This design was run with modified .lib files in place of the original ASAP7 PDK's. Gate delays, capacitances and power were changed (see the excerpt below), so these are not the results of the original ASAP7. The PDK's .lef, .gds and wire RC files are unchanged.

--- src/rtl/rv_halt_dump.sv ---
// rtl/rv_halt_dump.sv - halts the core on ECALL/EBREAK, streams the register file, reports pass/fail
module rv_halt_dump #(
  parameter int unsigned XLEN       = 32,
  parameter int unsigned NREGS      = 32,
  parameter int unsigned STATUS_REG = 3
) (
  input  logic            clk,
  input  logic            rst_n,
  input  logic            inst_valid,
  input  logic [31:0]     inst,
  output logic            halted,
  output logic [4:0]      reg_raddr,
  input  logic [XLEN-1:0] reg_rdata,
  output logic            dump_valid,
  input  logic            dump_ready,
  output logic [4:0]      dump_idx,
  output logic [XLEN-1:0] dump_data,
  output logic            done,
  output logic            pass,
  output logic [XLEN-2:0] fail_test
);

  typedef enum logic [1:0] {IDLE, READ, SEND, DONE} state_t;

  localparam logic [4:0] LAST_IDX = 5'(NREGS - 1);

  state_t          state_q, state_d;
  logic [4:0]      idx_q, idx_d;
  logic [XLEN-1:0] status_q, status_d;
  logic            halted_q, halted_d;
  logic            dump_valid_q, dump_valid_d;
  logic [4:0]      dump_idx_q, dump_idx_d;
  logic [XLEN-1:0] dump_data_q, dump_data_d;
  logic            trigger;
  logic            is_status;

  // Only plain ECALL/EBREAK; CSR ops and other SYSTEM encodings pass through.
  assign trigger = inst_valid && (inst[6:0] == 7'b1110011) && (inst[14:12] == 3'b000) &&
                   ((inst[31:20] == 12'h000) || (inst[31:20] == 12'h001));

  // Never true when STATUS_REG lies outside the dumped range, leaving status at 0.
  assign is_status = ({27'd0, idx_q} == 32'(STATUS_REG));

  always_comb begin
    state_d      = state_q;
    idx_d        = idx_q;
    status_d     = status_q;
    halted_d     = halted_q;
    dump_valid_d = dump_valid_q;
    dump_idx_d   = dump_idx_q;
    dump_data_d  = dump_data_q;
    case (state_q)
      IDLE: begin
        if (trigger) begin
          halted_d = 1'b1;
          idx_d    = 5'd0;
          state_d  = READ;
        end
      end
      READ: begin
        dump_data_d  = reg_rdata;
        dump_idx_d   = idx_q;
        dump_valid_d = 1'b1;
        if (is_status) status_d = reg_rdata;
        state_d = SEND;
      end
      SEND: begin
        if (dump_valid_q && dump_ready) begin
          dump_valid_d = 1'b0;
          if (idx_q == LAST_IDX) begin
            state_d = DONE;
          end else begin
            idx_d   = idx_q + 5'd1;
            state_d = READ;
          end
        end
      end
      DONE: begin
      end
      default: state_d = IDLE;
    endcase
  end

  always_ff @(posedge clk or negedge rst_n) begin
    if (!rst_n) begin
      state_q      <= IDLE;
      idx_q        <= 5'd0;
      status_q     <= '0;
      halted_q     <= 1'b0;
      dump_valid_q <= 1'b0;
      dump_idx_q   <= 5'd0;
      dump_data_q  <= '0;
    end else begin
      state_q      <= state_d;
      idx_q        <= idx_d;
      status_q     <= status_d;
      halted_q     <= halted_d;
      dump_valid_q <= dump_valid_d;
      dump_idx_q   <= dump_idx_d;
      dump_data_q  <= dump_data_d;
    end
  end

  // idx only moves on the handshake that re-enters READ, so it doubles as the read address.
  assign reg_raddr  = idx_q;
  assign halted     = halted_q;
  assign dump_valid = dump_valid_q;
  assign dump_idx   = dump_idx_q;
  assign dump_data  = dump_data_q;
  assign done       = (state_q == DONE);
  assign pass       = done && (status_q == XLEN'(1));
  assign fail_test  = done ? status_q[XLEN-1:1] : '0;

endmodule

--- config.mk ---
export PLATFORM = asap7
export DESIGN_NAME = rv_halt_dump
export DESIGN_NICKNAME = d
export VERILOG_FILES = /design/src/rtl/rv_halt_dump.sv
export SDC_FILE = /design/constraint.sdc
export NUM_CORES = 1
export LEC_CHECK = 0
export BUFFER_PORTS_ARGS = -buffer_cell BUFx3_ASAP7_75t_R
export CAP_MARGIN = 20
export CORE_MARGIN = 1
export CORE_UTILIZATION = 47
export CORNER = WC
export CTS_CLUSTER_SIZE = 28
export DETAILED_ROUTE_END_ITERATION = 16
export PLACE_DENSITY = 0.81
export SYNTH_ARGS = -nofsm -noshare
export SYNTH_HDL_FRONTEND = slang
export SYNTH_SLANG_ARGS = --single-unit
export WC_NLDM_LIB_FILES = /design/modified/asap7sc7p5t_AO_RVT_SS_nldm_211120.lib /design/modified/asap7sc7p5t_INVBUF_RVT_SS_nldm_220122.lib /design/modified/asap7sc7p5t_OA_RVT_SS_nldm_211120.lib /design/modified/asap7sc7p5t_SIMPLE_RVT_SS_nldm_211120.lib /design/modified/asap7sc7p5t_SEQ_RVT_SS_nldm_220123.lib
--- constraint.sdc ---
# times in ps, capacitances in fF
create_clock -name clk -period 480 [get_ports clk]
set_input_delay 48 -clock clk [delete_from_list [all_inputs] [get_ports clk]]
set_output_delay 48 -clock clk [all_outputs]
set_load 10 [all_outputs]
--- asap7_excerpts/config.mk ---
# Some lines of asap7/config.mk
# A value set with ?= is a default, which the design's own settings replace.
export DONT_USE_CELLS          = *x1p*_ASAP7* *xp*_ASAP7*
export DONT_USE_CELLS          += SDF* ICG*
export IO_PLACER_H             ?= M4
export IO_PLACER_V             ?= M5
export PLACE_DENSITY ?= 0.60
export MIN_ROUTING_LAYER       ?= M2
export MIN_CLK_ROUTING_LAYER   ?= M4
export MAX_ROUTING_LAYER       ?= M7
--- asap7_excerpts/tech.lef ---
# Some lines of asap7/lef/asap7_tech_1x_201209.lef
LAYER M1
  TYPE ROUTING ;
  DIRECTION VERTICAL ;
  PITCH 0.036 ;
  WIDTH 0.018 ;
END M1
LAYER M2
  TYPE ROUTING ;
  DIRECTION HORIZONTAL ;
  WIDTH 0.018 ;
  PITCH 0.045 0.036 ;
END M2
LAYER M3
  TYPE ROUTING ;
  DIRECTION VERTICAL ;
  PITCH 0.036 ;
  WIDTH 0.018 ;
END M3
LAYER M4
  TYPE ROUTING ;
  DIRECTION HORIZONTAL ;
  PITCH 0.048 ;
  WIDTH 0.024 ;
END M4
LAYER M5
  TYPE ROUTING ;
  DIRECTION VERTICAL ;
  PITCH 0.048 ;
  WIDTH 0.024 ;
END M5
LAYER M6
  TYPE ROUTING ;
  DIRECTION HORIZONTAL ;
  PITCH 0.064 ;
  WIDTH 0.032 ;
END M6
LAYER M7
  TYPE ROUTING ;
  DIRECTION VERTICAL ;
  PITCH 0.064 ;
  WIDTH 0.032 ;
  TYPE ROUTING ;
  DIRECTION VERTICAL ;
END M7
# Some lines of asap7/lef/asap7sc7p5t_28_R_1x_220121a.lef
SITE asap7sc7p5t
  CLASS CORE ;
  SIZE 0.054 BY 0.270 ;
END asap7sc7p5t
--- asap7_excerpts/setRC.tcl ---
# Some lines of asap7/setRC.tcl
# kohm/um and fF/um, for estimates until the routed wires are extracted.
set_layer_rc -layer M2 -resistance 4.62311E-02 -capacitance 1.84542E-01
set_layer_rc -layer M3 -resistance 3.63251E-02 -capacitance 1.53955E-01
set_layer_rc -layer M4 -resistance 2.03083E-02 -capacitance 1.89434E-01
set_layer_rc -layer M5 -resistance 1.93005E-02 -capacitance 1.71593E-01
set_layer_rc -layer M6 -resistance 1.18619E-02 -capacitance 1.76146E-01
set_layer_rc -layer M7 -resistance 1.25311E-02 -capacitance 1.47030E-01
set_wire_rc -signal -resistance 3.23151E-02 -capacitance 1.73323E-01
set_wire_rc -clock -resistance 5.13971E-02 -capacitance 1.44549E-01
--- asap7_excerpts/modified/cells.lib ---
/* Modified .lib (not the original ASAP7 values) */
/* An excerpt, not the whole library; the values are the modified ones that the flow read. It holds,
   for a selection of cell families, the type with the most instances after synthesis of run 1. Some
   cells of the worst setup path after layout of run 1 are included. Delay tables are given for some
   arcs of that path, cut to the rows and columns near its slews and loads. Further tables are
   examples, with their first few index points only. All files have the units and conditions of the
   first. Everything else is left out. */
/* /design/modified/asap7sc7p5t_AO_RVT_SS_nldm_211120.lib (modified) */
library (asap7sc7p5t_AO_RVT_SS_nldm_211120) {
  delay_model : table_lookup;
  capacitive_load_unit (1,ff);
  leakage_power_unit : "1pW";
  time_unit : "1ps";
  voltage_unit : "1V";
  nom_voltage : 0.63;
  lu_table_template (delay_template_7x7_x1) {
    variable_1 : input_net_transition;
    variable_2 : total_output_net_capacitance;
  }
  power_lut_template (power_template_7x7_x1) {
    variable_1 : input_transition_time;
    variable_2 : total_output_net_capacitance;
  }
  cell (AO21x1_ASAP7_75t_R) {
    area : 0.08748;
    leakage_power () {
      value : 3015.63;
    }
    pin (Y) {
      direction : output;
      function : "(A1 * A2) + (B)";
      timing () {
        related_pin : "A1";
        timing_sense : positive_unate;
        timing_type : combinational;
        cell_rise (delay_template_7x7_x1) {
          index_1 ("5, 10, 20");
          index_2 ("0.72, 1.44");
          values ( \
            "18.3978, 22.3127", \
            "19.3393, 23.2565", \
            "21.1602, 25.0519" \
          );
        }
      }
      internal_power () {
        related_pin : "B";
        when : "(!A1 * !A2)";
        rise_power (power_template_7x7_x1) {
          index_1 ("5, 10, 20");
          index_2 ("0.72, 1.44");
          values ( \
            "0.0511918, 0.0528711", \
            "0.0497089, 0.0514532", \
            "0.0469825, 0.0485259" \
          );
        }
      }
    }
    pin (A1) {
      direction : input;
      capacitance : 0.509361;
    }
    pin (A2) {
      direction : input;
      capacitance : 0.522969;
    }
    pin (B) {
      direction : input;
      capacitance : 0.52385;
    }
  }
}
/* /design/modified/asap7sc7p5t_INVBUF_RVT_SS_nldm_220122.lib (modified) */
library (asap7sc7p5t_INVBUF_RVT_SS_nldm_211120) {
  lu_table_template (delay_template_7x7_x1) {
    variable_1 : input_net_transition;
    variable_2 : total_output_net_capacitance;
  }
  cell (BUFx2_ASAP7_75t_R) {
    area : 0.0729;
    leakage_power () {
      value : 3338.04;
    }
    pin (Y) {
      direction : output;
      function : "A";
    }
    pin (A) {
      direction : input;
      capacitance : 0.531825;
    }
  }
  cell (BUFx3_ASAP7_75t_R) {
    area : 0.08748;
    pin (Y) {
      direction : output;
      function : "A";
      timing () {
        related_pin : "A";
        timing_sense : positive_unate;
        timing_type : combinational;
        cell_rise (delay_template_7x7_x1) {
          index_1 ("10, 20, 40, 80");
          index_2 ("5.76, 11.52, 23.04");
          values ( \
            "20.9856, 28.8305, 44.2118", \
            "23.2946, 31.1367, 46.5197", \
            "27.46, 35.2965, 50.7003", \
            "33.6809, 41.5773, 56.9261" \
          );
        }
      }
    }
    pin (A) {
      direction : input;
      capacitance : 0.617092;
    }
  }
  cell (INVx1_ASAP7_75t_R) {
    area : 0.04374;
    leakage_power () {
      value : 1414.32;
    }
    pin (Y) {
      direction : output;
      function : "!A";
      timing () {
        related_pin : "A";
        timing_sense : negative_unate;
        timing_type : combinational;
        cell_rise (delay_template_7x7_x1) {
          index_1 ("5, 10");
          index_2 ("0.72, 1.44");
          values ( \
            "7.15394, 10.5288", \
            "8.42796, 11.8261" \
          );
        }
      }
    }
    pin (A) {
      direction : input;
      capacitance : 0.601917;
    }
  }
}
/* /design/modified/asap7sc7p5t_OA_RVT_SS_nldm_211120.lib (modified) */
library (asap7sc7p5t_OA_RVT_SS_nldm_211120) {
  lu_table_template (delay_template_7x7_x1) {
    variable_1 : input_net_transition;
    variable_2 : total_output_net_capacitance;
  }
  cell (OA21x2_ASAP7_75t_R) {
    area : 0.10206;
    leakage_power () {
      value : 4292.57;
    }
    pin (Y) {
      direction : output;
      function : "(A1 * B) + (A2 * B)";
      timing () {
        related_pin : "A1";
        timing_sense : positive_unate;
        timing_type : combinational;
        cell_rise (delay_template_7x7_x1) {
          index_1 ("5, 10");
          index_2 ("1.44, 2.88, 5.76");
          values ( \
            "30.4993, 36.3595, 46.5879", \
            "32.0457, 37.914, 48.1457" \
          );
        }
      }
    }
    pin (A1) {
      direction : input;
      capacitance : 0.733597;
    }
    pin (A2) {
      direction : input;
      capacitance : 0.776381;
    }
    pin (B) {
      direction : input;
      capacitance : 0.760199;
    }
  }
}
/* /design/modified/asap7sc7p5t_SIMPLE_RVT_SS_nldm_211120.lib (modified) */
library (asap7sc7p5t_SIMPLE_RVT_SS_nldm_211120) {
  lu_table_template (delay_template_7x7_x1) {
    variable_1 : input_net_transition;
    variable_2 : total_output_net_capacitance;
  }
  power_lut_template (power_template_7x7_x1) {
    variable_1 : input_transition_time;
    variable_2 : total_output_net_capacitance;
  }
  cell (AND3x1_ASAP7_75t_R) {
    area : 0.08748;
    leakage_power () {
      value : 1764.13;
    }
    pin (Y) {
      direction : output;
      function : "(A * B * C)";
    }
    pin (A) {
      direction : input;
      capacitance : 0.565128;
    }
    pin (B) {
      direction : input;
      capacitance : 0.526467;
    }
    pin (C) {
      direction : input;
      capacitance : 0.525653;
    }
  }
  cell (AND4x1_ASAP7_75t_R) {
    area : 0.10206;
    pin (Y) {
      direction : output;
      function : "(A * B * C * D)";
      timing () {
        related_pin : "A";
        timing_sense : positive_unate;
        timing_type : combinational;
        cell_rise (delay_template_7x7_x1) {
          index_1 ("10, 20, 40, 80");
          index_2 ("0.72, 1.44");
          values ( \
            "34.9924, 40.6399", \
            "37.0342, 42.6866", \
            "42.0863, 47.6743", \
            "50.5513, 56.327" \
          );
        }
      }
      timing () {
        related_pin : "B";
        timing_sense : positive_unate;
        timing_type : combinational;
        cell_rise (delay_template_7x7_x1) {
          index_1 ("20, 40, 80");
          index_2 ("0.72, 1.44");
          values ( \
            "38.7704, 44.5075", \
            "42.9382, 48.5432", \
            "50.0815, 55.9012" \
          );
        }
      }
      timing () {
        related_pin : "C";
        timing_sense : positive_unate;
        timing_type : combinational;
        cell_rise (delay_template_7x7_x1) {
          index_1 ("20, 40, 80");
          index_2 ("0.72, 1.44, 2.88");
          values ( \
            "39.9709, 45.6452, 55.1982", \
            "43.3749, 49.0159, 58.5313", \
            "49.2254, 55.0231, 64.7939" \
          );
        }
      }
    }
    pin (A) {
      direction : input;
      capacitance : 0.569653;
    }
    pin (B) {
      direction : input;
      capacitance : 0.526269;
    }
    pin (C) {
      direction : input;
      capacitance : 0.522528;
    }
    pin (D) {
      direction : input;
      capacitance : 0.542275;
    }
  }
  cell (NAND2x1_ASAP7_75t_R) {
    area : 0.08748;
    leakage_power () {
      value : 1172.88;
    }
    pin (Y) {
      direction : output;
      function : "(!A) + (!B)";
      timing () {
        related_pin : "A";
        timing_sense : negative_unate;
        timing_type : combinational;
        cell_rise (delay_template_7x7_x1) {
          index_1 ("5, 10");
          index_2 ("0.72, 1.44, 2.88");
          values ( \
            "11.0202, 14.5146, 21.3561", \
            "12.2307, 15.7551, 22.625" \
          );
        }
      }
    }
    pin (A) {
      direction : input;
      capacitance : 1.10988;
    }
    pin (B) {
      direction : input;
      capacitance : 1.10933;
    }
  }
  cell (NOR2x1_ASAP7_75t_R) {
    area : 0.08748;
    leakage_power () {
      value : 2366.93;
    }
    pin (Y) {
      direction : output;
      function : "(!A * !B)";
      timing () {
        related_pin : "A";
        timing_sense : negative_unate;
        timing_type : combinational;
        cell_rise (delay_template_7x7_x1) {
          index_1 ("5, 10, 20");
          index_2 ("0.72, 1.44");
          values ( \
            "10.3191, 13.7602", \
            "11.5268, 14.9934", \
            "13.6176, 17.1101" \
          );
        }
      }
      internal_power () {
        related_pin : "B";
        rise_power (power_template_7x7_x1) {
          index_1 ("5, 10, 20");
          index_2 ("0.72, 1.44");
          values ( \
            "0.14325, 0.145335", \
            "0.13941, 0.14191", \
            "0.136311, 0.138346" \
          );
        }
      }
    }
    pin (A) {
      direction : input;
      capacitance : 1.29748;
    }
    pin (B) {
      direction : input;
      capacitance : 1.3188;
    }
  }
  cell (OR3x1_ASAP7_75t_R) {
    area : 0.08748;
    leakage_power () {
      value : 1982.87;
    }
    pin (Y) {
      direction : output;
      function : "(A) + (B) + (C)";
      timing () {
        related_pin : "A";
        timing_sense : positive_unate;
        timing_type : combinational;
        cell_rise (delay_template_7x7_x1) {
          index_1 ("5, 10, 20");
          index_2 ("0.72, 1.44");
          values ( \
            "20.4058, 25.5754", \
            "22.2558, 27.4507", \
            "25.945, 31.1124" \
          );
        }
      }
    }
    pin (A) {
      direction : input;
      capacitance : 0.686474;
    }
    pin (B) {
      direction : input;
      capacitance : 0.638629;
    }
    pin (C) {
      direction : input;
      capacitance : 0.63928;
    }
  }
  cell (TIEHIx1_ASAP7_75t_R) {
    area : 0.04374;
    leakage_power () {
      value : 2.50531;
    }
    pin (H) {
      direction : output;
      function : "1";
    }
  }
}
/* /design/modified/asap7sc7p5t_SEQ_RVT_SS_nldm_220123.lib (modified) */
library (asap7sc7p5t_SEQ_RVT_SS_nldm_220123) {
  lu_table_template (delay_template_7x7) {
    variable_1 : input_net_transition;
    variable_2 : total_output_net_capacitance;
  }
  power_lut_template (passive_power_template_7x1) {
    variable_1 : input_transition_time;
  }
  cell (DFFASRHQNx1_ASAP7_75t_R) {
    area : 0.37908;
    leakage_power () {
      value : 6006.59;
    }
    pin (QN) {
      direction : output;
      function : "IQN";
      timing () {
        related_pin : "CLK";
        timing_sense : non_unate;
        timing_type : rising_edge;
        cell_rise (delay_template_7x7) {
          index_1 ("20, 40, 80");
          index_2 ("1.44, 2.88, 5.76, 11.52");
          values ( \
            "87.3422, 100.553, 122.421, 160.437", \
            "94.1257, 107.334, 129.209, 167.286", \
            "104.807, 118.017, 139.893, 177.96" \
          );
        }
      }
    }
    pin (CLK) {
      direction : input;
      capacitance : 0.494739;
      internal_power () {
        when : "(!D * !RESETN * !SETN * !QN)";
        rise_power (passive_power_template_7x1) {
          index_1 ("5, 10");
          values ( \
            "0.180428, 0.179092" \
          );
        }
      }
    }
    pin (D) {
      direction : input;
      capacitance : 0.601705;
    }
    pin (RESETN) {
      direction : input;
      capacitance : 0.802588;
    }
    pin (SETN) {
      direction : input;
      capacitance : 1.17011;
    }
    ff (IQN,IQNN) {
      clear : "!SETN";
      clocked_on : "CLK";
      next_state : "!D";
      preset : "!RESETN";
    }
  }
}
Results with the modified .lib:
== After elaboration in Yosys (flattened, before gate mapping) ==
Cells that the tools add are included.
Operators by class
  add/subtract/negate cells: 1
  eq/ne operators: 11
  mux-type cells: 11
  reduce and logical (&&, ||, !) cells: 17
Operator list (number)
  32-bit by 1-bit equality test with 1-bit output, second input constant: 1
  31-bit two-way mux: 1
  5-bit two-way mux: 3
  12-bit by 1-bit equality test with 1-bit output, second input constant: 1
  12-bit zero test: 1
  5-bit case mux with 2 select lines: 1
  7-bit equality test, second input constant: 1
  2-bit two-way mux: 3
  2-bit != test, second input constant: 3
  2-bit case mux with 3 select lines: 1
  2-bit AND reduction: 3
  5-bit by 1-bit adder with 5-bit output, second input constant: 1
  5-bit by 2-bit equality test with 1-bit output, second input constant: 1
  5-bit equality test, second input constant: 1
  1-bit logical AND: 5
  2-bit equality test, second input constant: 2
  4-bit AND reduction: 1
  2-bit nonzero test: 2
  3-bit zero test: 1
  3-bit AND reduction: 1
  3-bit nonzero test: 1
  2-bit by 1-bit equality test with 1-bit output, second input constant: 1
  2-bit zero test: 1
  1-bit case mux with 2 select lines: 1
  2 further kinds: 2
Storage, ports and cells
  register bits after elaboration: 78
  bits of input ports: 68
  output and inout bits: 77
  word-level logic and storage cells: 47

== Depth between registers and ports, before layout ==
Gate-level depths: netlist of run 1.
  depth after elaboration: 6
  mapped depth: 7
  depth with buffers taken out: 5

== Worst setup path before layout of run 1 ==
OpenSTA, ideal clock, no wires.
  path type: register to output
  start: register state_q[0]
  end: output pass
  arrival time: 360.7 ps
  required time: 432.0 ps
  path slack: 71.3 ps
  cell stages (with the launch flop): 6
  path buffers: 1
  path through: DFFASRHQNx1 -> OR2x2 -> BUFx2 -> INVx1 -> AND4x1 -> AND4x1
On the way
  cells in the longest elaborated chain, start to end: 2
Ends and longest elaborated chain
  from (decl): RTL line 27  | state_t state_q, state_d;
  from (signal assigned): RTL line 94  | state_q <= state_d;
  2-bit equality test: RTL line 110  | assign done = (state_q == DONE);
  named net done: RTL line 18  | output logic done,
  1-bit logical AND: RTL line 111  | assign pass = done && (status_q == XLEN'(1));
  to (decl): RTL line 19  | output logic pass,
The timed path passes the listed nets, and every way through them passes these cells.

== Worst setup path in the final report of run 1 ==
  start: register status_q[10]
  end: output pass
On the way
  cells in the longest elaborated chain, start to end: 2
Ends and longest elaborated chain
  from (decl): RTL line 29  | logic [XLEN-1:0] status_q, status_d;
  from (signal assigned): RTL line 96  | status_q <= status_d;
  32-bit by 1-bit equality test with 1-bit output: RTL line 111
  1-bit logical AND: RTL line 111
No other way between the ends.

== The excerpt's cells in the synthesized netlist of run 1 ==
Instances and area
  DFFASRHQNx1: number 78, area of all instances 29.568 um^2
  AO21x1: number 68, area of all instances 5.949 um^2
  NOR2x1: number 65, area of all instances 5.686 um^2
  INVx1: number 53, area of all instances 2.318 um^2
  AND3x1: number 37, area of all instances 3.237 um^2
  BUFx2: number 22, area of all instances 1.604 um^2
  AND4x1: number 9, area of all instances 0.919 um^2
  OR3x1: number 6, area of all instances 0.525 um^2
  OA21x2: number 5, area of all instances 0.510 um^2
  NAND2x1: number 3, area of all instances 0.262 um^2
  BUFx3: number 1, area of all instances 0.087 um^2
  TIEHIx1: number 1, area of all instances 0.044 um^2
  types not in the excerpt (11): number 25, area of all instances 2.785 um^2
  all cells: number 373, area of all instances 53.494 um^2

== Cell delays on the worst setup path of the routed design of run 1 ==
Extracted parasitics: loads include the wires, and delays are computed at the effective capacitance, not at the whole load.
Launch
  path type: register to output
  clock arrival at the launching flip-flop: 55.4 ps
Arc by arc
  DFFASRHQNx1: arc CLK to QN, edge in and out rise to rise, input wire delay 0.0 ps, slew at the input 24.6 ps, load 3.74 fF, arc delay 108.5 ps
  AND4x1: arc B to Y, edge in and out rise to rise, input wire delay 0.3 ps, slew at the input 74.1 ps, load 0.62 fF, arc delay 48.2 ps
  AND5x1: arc E to Y, edge in and out rise to rise, input wire delay 0.0 ps, slew at the input 19.5 ps, load 1.14 fF, arc delay 56.0 ps
  AND4x1: arc C to Y, edge in and out rise to rise, input wire delay 0.2 ps, slew at the input 27.2 ps, load 0.75 fF, arc delay 41.4 ps
  AND4x1: arc A to Y, edge in and out rise to rise, input wire delay 0.1 ps, slew at the input 20.1 ps, load 0.77 fF, arc delay 37.4 ps
  BUFx3: arc A to Y, edge in and out rise to rise, input wire delay 0.1 ps, slew at the input 20.3 ps, load 10.58 fF, arc delay 28.6 ps
End of the path
  arrival time: 378.6 ps
  required time: 432.0 ps
  path slack: 53.4 ps

Results with the modified .lib:
==> key figures, run 1 <==
Setup path
  • R2r endpoint: reg_raddr[2]$_DFFE_PN0P_
  • R2R Path Start: reg_raddr[0]$_DFFE_PN0P_
  • Slowest CP cell: DFFASRHQNx1
  • Crit path capture type: output port
  • CP delay by family, top: simple AND/OR/NAND/NOR gates
  • Worst path most repeated cell: AND4x1
  • Critical Path AT: 379 ps
  • R2R depth: 5
  • Startpoint types: flip-flop
  • Crit-path max cell delay: between 100 and 150 ps
  • CP bufs+invs: 1
  • CP Max Fanout: 3
  • CP Cell Sequence: AND4x1 -> AND5x1 -> AND4x1 -> AND4x1 -> BUFx3
  • WP data required: 432 ps
  • Critical path type: flip-flop to output port
  • Flop-to-flop setup slack: 77 ps

Timing
  • Max Slew Vio Count: 0
  • Final Hold Viols: 0
  • Crit path time final: 427 ps
  • Final setup vio count: 0
  • Fin Setup TNS: 0 ps
  • Slew @ Worst Pin: 177 ps
  • Clock Skew: 3.59 ps
  • Worst slew margin: 44.7%
  • RSZ-0062 raised after global routing: no
  • Final cycle utilization of the critical path: 88.9%
  • Fmax achieved: roughly 2.3 GHz

Cells and area
  • Area Growth Syn to Fin: 35.0%
  • Layout Cells excl Fill: 666
  • Share of cells above drive strength 1: 29.8%
  • Most common cell after layout, fill and taps aside: BUFx3
  • Most frequent cells in the layout: 134 x BUFx3, 78 x DFFASRHQNx1, 78 x TIEHIx1
  • Final core utilization: 64.5%
  • Net count of the finished layout: about 650
  • Ant. Diodes: 0

Power
  • Power share of the clock group: about 53%
  • Comb pwr share: 10.0%
  • Lkg Pwr: 1640 nW
  • Peak VDD IR: 0.00176 V
  • Switching power: slightly below 70 µW
  • Pint: 124 µW
  • Pwr/cell area: around 2700 nW/µm²
  • Sw frac: 34.9%
  • Sequential Power Share: between 30% and 40%

Routing
  • Drt first-iter violations: between 100 and 150
  • Post-route ant nets: 0
  • Vias: 4154
  • Routed WL: ~1200 µm
  • Remaining DRCs: 0
  • First-pass DRT Iterations: 3
  • Routed len/inst: 1.80 µm
  • WL M2: approximately 440 µm
  • M4 WL: 155 µm
  • Detail-routed via count per cell: 6.24
  • WL M3: 556 µm

Clock network
  • Skew-Pair Late Insertion Delay: between 50 and 60 ps
  • PostCTS Resize Cnt: 0
  • CTS tree: done
  • Root Buffer: BUFx4
  • Post-CTS Hold Fix Bufs: 2
  • H-tree levels: 3
  • Post-CTS setup buffers: 0
  • CTS Sinks: 78
  • Num CTS Buffers: 9
  • Clock Tree Buf Depth: 2
  • Clk slew on worst S/H paths: 26 ps

Logic synthesis
  • Syn_area_per_cell: 0.143 µm²
  • FF+latch count, synth: 78
  • Post-synth top area cell: DFFASRHQNx1
  • Most used DFF post-synth: DFFASRHQNx1
  • Netlist cell types: 23
  • Synth top area share: between 50% and 60%
  • Post-synth ARST share: 100%
  • Post-Synthesis Cell Area: 53.5 µm²
  • Register area share after synthesis: between 50% and 60%
  • Area contributors post-synth: DFFASRHQNx1 55%, AO21x1 11%, NOR2x1 11%, AND3x1 6.1%, INVx1 4.3%
  • Synth warn: 1
  • Mapped Cells: between 300 and 400

Floorplan
  • Core area: around 110 µm²
  • I/O pin cnt: 145
  • Die Y: 12.7 µm
  • Rows: 39
  • Initial core utilization: 47.8%
  • Die footprint: 160 µm²
  • Chip Width: 12.7 µm

Hold path
  • Worst hold start: reg_rdata[30]
  • Hold Path Class: primary input to flip-flop
  • Hold Path Depth: 2
  • Hold EP: status_q[30]$_DFFE_PN0P_

Global routing
  • Total track usage: 9.26%
  • First-pass GRT wire length: 1950 µm
  • Largest net degree at the start of global routing: 65
  • Gr ovfl total: 0
  • Number of global-route vias before repair: 3986

Placed design
  • Placed wire-length estimate: 893 µm
  • Placed insts: 646
  • RePlAce Congestion: ~0.56
  • IO Port Bufs: around 130

Status
  • Status: finished clean

Flow run
  • Max cap viols: 0
==> Yosys cell counts (all sizes together) (3+ instances only) <==
cell	instances
OR4	3
AND2	5
AND3	37
BUF	23
DFFASRHQN	78
NAND2	3
AO221	3
OA21	5
OR5	3
AND4	9
INV	53
NOR2	65
OR3	6
AO21	68
==> per-layer routing <==
metal / share of wire (%) / track usage, %
M7: 0 / 0
M6: 0 / 0
M5: 4.5 / 3.65
M4: 13 / 3.46
M3: 46 / 17.6
M2: 36 / 21.3
==> kinds of logic (layout without fill, tap and decap cells) <==
group	Yosys count	in the layout	synth area share [%]
and+or+nand+nor	135	135	22.7
DFF	78	78	55.3
other	1	78	0.0818
AOI/OAI and AO/OA	83	83	14.5
buffers and inverters	76	214	7.50
==> area by class of cell <==
class	count	area [µm²]
fill	595	39.8
tie	78	3.41
tap	78	2.27
clock buffer	11	1.47
clock inverter	5	0.365
timing repair buffer	145	12.9
multi-input combinational	218	19.9
sequential	78	29.6
inverter	53	2.32
==> metrics by stage <==
step | hold slack, ps | setup WS (ps) | area [µm²] | total power, mW
floorplan | 20.3 | 71.3 | 56.9 | 0.0779
global route | 0.0187 | 41.4 | 72.2 | 0.199
CTS | 1.68 | 56.0 | 72.1 | 0.193
finish | 3.67 | 53.4 | 72.2 | 0.192
global placement | 56.2 | 90.1 | 69.6 | 0.0905
detailed placement | 56.2 | 80.9 | 70.1 | 0.0916
==> worst register-to-register path, stage delays in order (launching register included) <==
cell,delay (ps)
DFFASRHQNx1,120
OR4x1,90
OA211x2,68
OAI21x1,26
AO21x1,35
AO221x1,35
==> worst max-delay path by stage <==
stage,from,slack (ps),depth (start not counted),to
3_5_place_dp,reg_raddr[0]$_DFFE_PN0P_,81,5,reg_raddr[2]$_DFFE_PN0P_
3_3_place_gp,reg_raddr[0]$_DFFE_PN0P_,90,5,reg_raddr[4]$_DFFE_PN0P_
4_1_cts,status_q[3]$_DFFE_PN0P_,56,5,pass
2_1_floorplan,state_q[0]$_DFFE_PN0P_,71,5,pass
5_1_grt,status_q[3]$_DFFE_PN0P_,41,5,pass
6_report,status_q[10]$_DFFE_PN0P_,53,5,pass
==> state kept, by name (all words and copies together), names as in the netlist <==
signal,flops
reg_raddr,5
status_q,32
dump_valid,1
dump_idx,5
halted,1
state_q,2
dump_data,32
==> power by group through the flow <==
| stage | combinational (mW) | sequential (mW) | clock (mW) |
|---|---|---|---|
| floorplan | 0.00505 | 0.0729 | 0 |
| global placement | 0.0176 | 0.0729 | 0 |
| detailed placement | 0.0187 | 0.0729 | 0 |
| CTS | 0.0189 | 0.0711 | 0.103 |
| global route | 0.0204 | 0.0710 | 0.108 |
| finish | 0.0192 | 0.0711 | 0.102 |
Power figures use the tool's default switching activity.
==> inputs of run 2 (changes only) <==
--- a/config.mk
+++ b/config.mk
@@ -13,6 +13,7 @@
 export CTS_CLUSTER_SIZE = 28
 export DETAILED_ROUTE_END_ITERATION = 16
 export PLACE_DENSITY = 0.81
+export REMOVE_ABC_BUFFERS = 1
 export SYNTH_ARGS = -nofsm -noshare
 export SYNTH_HDL_FRONTEND = slang
 export SYNTH_SLANG_ARGS = --single-unit
Results with the modified .lib:
==> key figures, run 2 (synthesis gave the netlist of run 1 again) <==
Global routing
  • GRT M2 Usage: 21.3% (-0.023 points)
  • GR M3 Demand/Resource: 17.5% (-0.019 points)
  • Total track usage: 9.19% (-0.074 points)
  • First-pass GRT wire length: 1920 µm (-1.7%)
  • Gr ovfl total: 0 (unchanged)
  • Top Usage Layer GRT: M2
  • Largest net degree at the start of global routing: 44 (-32%)
  • M4 usage: 3.24% (-0.22 points)
  • Number of global-route vias before repair: 3977 (-0.23%)

Setup path
  • Crit path capture type: output port
  • R2R Path Start: reg_raddr[0]$_DFFE_PN0P_
  • Critical path type: flip-flop to output port
  • CP Max Fanout: 3 (unchanged)
  • Crit-path max cell delay: 106 ps (-3 ps)
  • R2r endpoint: reg_raddr[3]$_DFFE_PN0P_
  • Flop-to-flop setup slack: 73 ps (-5 ps)
  • Slowest CP cell: DFFASRHQNx1
  • CP Capture Point: pass
  • Critical Path AT: 383 ps (+5 ps)
  • Worst path most repeated cell: AND4x1
  • CP startpoint: status_q[2]$_DFFE_PN0P_
  • WP data required: 432 ps (about the same)
  • Startpoint types: flip-flop
  • R2R depth: 5 (unchanged)
  • CP Cell Sequence: AND4x1 -> AND5x1 -> AND4x1 -> AND4x1 -> BUFx3

Clock network
  • H-tree levels: 3 (unchanged)
  • CTS tree: done
  • Num CTS Buffers: 9 (unchanged)
  • Clk slew on worst S/H paths: 23 ps (-3 ps)
  • Root Buffer: BUFx4
  • Skew-Pair Late Insertion Delay: 55 ps (about the same)
  • CTS Sinks: 78 (unchanged)
  • Clock Tree Buf Depth: 2 (unchanged)
  • PostCTS Resize Cnt: 0 (unchanged)

Routing
  • WL M2: 450 µm (+3.4%)
  • First-pass DRT Iterations: 3 (unchanged)
  • Post-route ant nets: 0 (unchanged)
  • Routed len/inst: 1.78 µm (-1.2%)
  • Detail-routed via count per cell: 6.35 (+1.8%)
  • M4 WL: 122 µm (-21%)
  • Vias: 4211 (+1.4%)
  • Routed WL: 1180 µm (-1.7%)
  • Remaining DRCs: 0 (unchanged)
  • Drt first-iter violations: 85 (-16%)
  • WL M3: 557 µm (+0.18%)

Power
  • Peak VDD IR: 0.00149 V (-15%)
  • Design Power: 175 µW (-8.8%)
  • Pwr/cell area: 2450 nW/µm² (-8.1%)
  • Lkg Pwr: 1620 nW (-1.5%)

Timing
  • Final cycle utilization of the critical path: 89.9% (+1.0 points)
  • RSZ-0062 raised after global routing: no
  • Fmax achieved: 2.32 GHz (-1.1%)
  • Final hold slack: 5.19 ps (+1.51 ps)
  • Max Slew Vio Count: 0 (unchanged)
  • Final setup vio count: 0 (unchanged)
  • Clock Skew: 3.56 ps (-0.0269 ps)
  • Crit path time final: 431 ps (+4.88 ps)
  • Worst slew margin: 26.6% (-18 points)
  • Slew @ Worst Pin: 235 ps (+58.0 ps)
  • Final Hold Viols: 0 (unchanged)

Placed design
  • IO Port Bufs: 133 (unchanged)
  • RePlAce Congestion: 0.543 (-2.1%)
  • Placed wire-length estimate: 876 µm (-1.9%)

Cells and area
  • Most frequent cells in the layout: 134 x BUFx3, 78 x DFFASRHQNx1, 78 x TIEHIx1
  • Ant. Diodes: 0 (unchanged)
  • Multi-input gate area: 19.9 µm² (unchanged)
  • Register area: 29.6 µm² (unchanged)
  • Area Growth Syn to Fin: 33.9%
  • Most common cell after layout, fill and taps aside: BUFx3
  • Net count of the finished layout: 650 (-0.15%)
  • Share of cells above drive strength 1: 29.4% (-0.36 points)
  • Fillers: 607 (+2.0%)

Floorplan
  • Initial core utilization: 47.8% (unchanged)
  • Die footprint: 160 µm² (unchanged)
  • Rows: 39 (unchanged)
  • Chip Width: 12.7 µm (unchanged)
  • Die Y: 12.7 µm (unchanged)
  • Core area: 112 µm² (unchanged)
  • I/O pin cnt: 145 (unchanged)

Flow run
  • Max cap viols: 0 (unchanged)

Hold path
  • Hold Path Class: primary input to flip-flop

Status
  • Status: finished clean
==> run 2: per-stage QoR <==
step | std cells | worst slack (ps) | util [%] | cell area, µm² | TNS (ps)
floorplan | 427 | -323 | - | 55.2 | -15120
global placement | 646 | 89.4 | 62.2 | 69.7 | 0
detailed placement | 647 | 77.0 | 62.6 | 70.1 | 0
CTS | 663 | 48.4 | 63.9 | 71.6 | 0
global route | 663 | 34.6 | 63.9 | 71.6 | 0
finish | 663 | 48.6 | 63.9 | 71.6 | 0
==> run 2: repair_timing <==
item | CTS | global route
setup buffers | 0 | 0
endpoints found under the setup margin | 0 | 0
hold endpoints to repair | 9 | 0
hold buffers | 2 | 0
==> run 2: worst min path at each step <==
stage	start	end	slack, ps	cells past startpoint
floorplan	rst_n	dump_data[0]$_DFFE_PN0P_	20	0
global placement	dump_ready	dump_valid$_DFFE_PN0P_	56	2
finish	reg_rdata[5]	status_q[5]$_DFFE_PN0P_	5	2
CTS	reg_rdata[29]	status_q[29]$_DFFE_PN0P_	4	2
global route	reg_rdata[0]	status_q[0]$_DFFE_PN0P_	0.8	2
detailed placement	dump_ready	dump_valid$_DFFE_PN0P_	56	2
==> run 2: final cells by class <==
class | instances | area share (%)
repair buffers | 144 | 17.9
inverters | 53 | 3.24
multi-input cells | 218 | 27.7
well taps | 78 | 3.18
clock buffers | 13 | 1.81
clock inverters | 1 | 0.102
tie cells | 78 | 4.76
flip-flops and latches | 78 | 41.3
==> run 2: power breakdown <==
group	leakage [nW]	switching [mW]	internal, mW
logic	1360	0.0103	0.00752
registers	217	0	0.0710
clock network	38.4	0.0510	0.0340
==> run 2: critical path: cells and delay by family, from the launching register on <==
family	cells	cell delay [ps]
and+or+nand+nor	4	192
DFF	1	106
buffers and inverters	1	29
==> run 2: layer usage <==
layer | part of all wire [%] | vias to the layer above
M2 | 38 | 2266
M6 | 0 | 0
M7 | 0 | -
M5 | 4.3 | 0
M1 | - | 1559
M4 | 10 | 76
M3 | 47 | 310
==> inputs of run 3 (changes only) <==
--- a/config.mk
+++ b/config.mk
@@ -5,6 +5,7 @@
 export SDC_FILE = /design/constraint.sdc
 export NUM_CORES = 1
 export LEC_CHECK = 0
+export ABC_AREA = 1
 export BUFFER_PORTS_ARGS = -buffer_cell BUFx3_ASAP7_75t_R
 export CAP_MARGIN = 20
 export CORE_MARGIN = 1
@@ -12,7 +13,7 @@
 export CORNER = WC
 export CTS_CLUSTER_SIZE = 28
 export DETAILED_ROUTE_END_ITERATION = 16
-export PLACE_DENSITY = 0.81
+export PLACE_DENSITY = 0.74
 export REMOVE_ABC_BUFFERS = 1
 export SYNTH_ARGS = -nofsm -noshare
 export SYNTH_HDL_FRONTEND = slang
==> constraint.sdc (replaced) <==
# times in ps, capacitances in fF
create_clock -name clk -period 410 [get_ports clk]
set_input_delay 41 -clock clk [delete_from_list [all_inputs] [get_ports clk]]
set_output_delay 41 -clock clk [all_outputs]
set_load 10 [all_outputs]
Results with the modified .lib:
==> key figures, run 3 <==
Cells and area
  • Net count of the finished layout: 756 (+16%)
  • Layout Cells excl Fill: 775 (+17%)
  • Most frequent cells in the layout: 134 x BUFx3, 84 x INVx1, 78 x DFFASRHQNx1, 78 x TIEHIx1, 50 x NOR2x1
  • Fillers: 646 (+6.4%)
  • Register area: 29.6 µm² (unchanged)
  • Final core utilization: 65.1% (+1.2 points)
  • Area Growth Syn to Fin: 35.3%
  • Most common cell after layout, fill and taps aside: BUFx3
  • Ant. Diodes: 0 (unchanged)
  • Multi-input gate area: 23.4 µm² (+18%)
  • Share of cells above drive strength 1: 41.3% (+12 points)
  • Post-route cell area: 80.6 µm² (+12%)

Hold path
  • Worst hold start: dump_ready
  • Hold Path Class: primary input to flip-flop
  • Hold EP: state_q[1]$_DFFE_PN0P_
  • Hold Path Depth: 3 (+1)

Floorplan
  • Core area: 124 µm² (+10%)
  • Rows: 41 (+5.1%)
  • Die Y: 13.3 µm (+4.6%)
  • I/O pin cnt: 145 (unchanged)
  • Die footprint: 176 µm² (+9.5%)
  • Initial core utilization: 48.1% (+0.37 points)
  • Chip Width: 13.3 µm (+4.6%)

Timing
  • Final setup vio count: 0 (unchanged)
  • Slew @ Worst Pin: 185 ps (-49.7 ps)
  • Fin Setup TNS: 0 ps (unchanged)
  • Fmax achieved: 2.63 GHz
  • Clock Skew: 3.54 ps (-0.0289 ps)
  • RSZ-0062 raised after global routing: no
  • Final cycle utilization of the critical path: 92.7%
  • Max Slew Vio Count: 0 (unchanged)
  • Crit path time final: 380 ps
  • Final Hold Viols: 0 (unchanged)
  • Final hold slack: 8.70 ps (+3.51 ps)
  • Setup WS post-layout: 30.1 ps (-18.5 ps)
  • Worst slew margin: 42.1% (+16 points)

Setup path
  • R2R Path Start: state_q[0]$_DFFE_PN0P_
  • Flop-to-flop setup slack: 54 ps (-18 ps)
  • Critical Path AT: 339 ps (-44 ps)
  • R2r endpoint: reg_raddr[3]$_DFFE_PN0P_
  • Crit path capture type: output port
  • R2R depth: 10 (+5)
  • Startpoint types: flip-flop
  • Critical path type: flip-flop to output port
  • WP data required: 369 ps (-63 ps)
  • CP Max Fanout: 32 (+29)

Logic synthesis
  • Mapped Cells: 441 (+18%)
  • Netlist cell types: 28 (+22%)
  • Post-synth top area cell: DFFASRHQNx1
  • Count leader, synth: INVx1
  • Syn_area_per_cell: 0.135 µm² (-5.9%)
  • Synth top area share: 49.7% (-5.6 points)
  • Register area share after synthesis: 49.7% (-5.6 points)
  • FF+latch count, synth: 78 (unchanged)
  • Most used DFF post-synth: DFFASRHQNx1
  • Synth warn: 1 (unchanged)
  • Post-Synthesis Cell Area: 59.5 µm² (+11%)
  • Area contributors post-synth: DFFASRHQNx1 50%, NOR2x1 7.3%, INVx1 6.2%, AO21x1 6.0%, AND3x1 5.4%
  • Post-synth top cells: 84 x INVx1, 78 x DFFASRHQNx1, 50 x NOR2x1
  • Post-synth ARST share: 100% (unchanged)

Power
  • Lkg Pwr: 1890 nW (+17%)
  • Pwr/cell area: 2710 nW/µm² (+11%)
  • Peak VDD IR: 0.00246 V (+66%)
  • Design Power: 218 µW (+24%)

Routing
  • Drt first-iter violations: 107 (+26%)
  • Vias: 4511 (+7.1%)
  • Detail-routed via count per cell: 5.82 (-8.4%)
  • Routed len/inst: 1.63 µm (-8.7%)
  • Remaining DRCs: 0 (unchanged)
  • First-pass DRT Iterations: 3 (unchanged)
  • Post-route ant nets: 0 (unchanged)
  • Routed WL: 1260 µm (+6.7%)

Global routing
  • Total track usage: 9.03% (-0.16 points)
  • First-pass GRT wire length: 2070 µm (+8.1%)
  • Number of global-route vias before repair: 4392 (+10%)
  • Gr ovfl total: 0 (unchanged)
  • Largest net degree at the start of global routing: 76 (+73%)

Status
  • Status: finished clean

Clock network
  • Skew-Pair Late Insertion Delay: 56 ps (about the same)
  • CTS tree: done
  • Root Buffer: BUFx4
  • H-tree levels: 3 (unchanged)
  • Num CTS Buffers: 9 (unchanged)
  • CTS Sinks: 78 (unchanged)
  • Clock Tree Buf Depth: 2 (unchanged)
  • Clk slew on worst S/H paths: 24 ps (about the same)

Placed design
  • RePlAce Congestion: 0.536 (-1.4%)
  • Placed cell areas: 76.4 µm² (+8.9%)
  • IO Port Bufs: 133 (unchanged)
  • DP Worst Slack: 48.9 ps (-28.2 ps)
  • Placed insts: 722 (+12%)
  • Placed wire-length estimate: 918 µm (+4.8%)

Flow run
  • Max cap viols: 0 (unchanged)
run 3: cell count changes after synthesis, sizes merged, moves of 4 or more:
cell	before	now
AO21	68	72
AND2	5	32
NAND3	0	6
NOR2	65	53
OR3	6	1
NAND2	3	20
AOI21	1	8
INV	53	94
run 3: metal layers:
| layer | routed length (µm) | up-vias | global-route usage [%] |
|---|---|---|---|
| M1 | - | 1772 | - |
| M2 | 485 | 2373 | 20.8 |
| M7 | 0 | - | 0 |
| M3 | 573 | 296 | 16.6 |
| M4 | 143 | 70 | 3.96 |
| M5 | 56 | 0 | 3.68 |
| M6 | 0 | 0 | 0 |
run 3: report_power, final:
part | switching, mW | internal [mW]
clock network | 0.0655 | 0.0392
registers | 0 | 0.0849
logic | 0.0144 | 0.0124
run 3: worst max-delay path by stage:
stage	depth (start not counted)	slack (ps)	endpoint	from
finish	5	30	fail_test[18]	state_q[0]$_DFFE_PN0P_
detailed placement	8	49	reg_raddr[3]$_DFFE_PN0P_	state_q[1]$_DFFE_PN0P_
floorplan	4	-183	status_q[10]$_DFFE_PN0P_	state_q[0]$_DFFE_PN0P_
global placement	8	55	reg_raddr[4]$_DFFE_PN0P_	state_q[1]$_DFFE_PN0P_
global route	5	12	fail_test[17]	state_q[0]$_DFFE_PN0P_
CTS	5	28	fail_test[9]	state_q[0]$_DFFE_PN0P_
run 3: cell families after synthesis:
group	after synthesis	share of synthesized area [%]
AOI/OAI and AO/OA	84	13.7
and+or+nand+nor	160	25.7
DFF	78	49.7
buffers and inverters	118	10.9
other	1	0.0735
run 3: cell type report:
type / count / share of cell area [%]
Tap cell: 82 / 2.97
Sequential cell: 78 / 36.7
Tie cell: 78 / 4.23
Timing Repair Buffer: 183 / 19.7
Inverter: 94 / 5.41
Clock buffer: 12 / 1.52
Clock inverter: 4 / 0.362
Multi-Input combinational cell: 244 / 29.1
run 3: repair_timing:
item | 4_1_cts | 5_1_grt
endpoints found under the hold margin | 54 | 0
setup endpoints to repair | 22 | 0
setup buffers | 2 | 0
gates resized for setup | 0 | 0
hold buffers | 35 | 0
run 3: worst max-delay path, cell delays in order (launching register included):
cell,delay (ps)
DFFASRHQNx1,94
BUFx2,33
NOR2x1,19
BUFx2,58
AND2x2,44
BUFx3,28
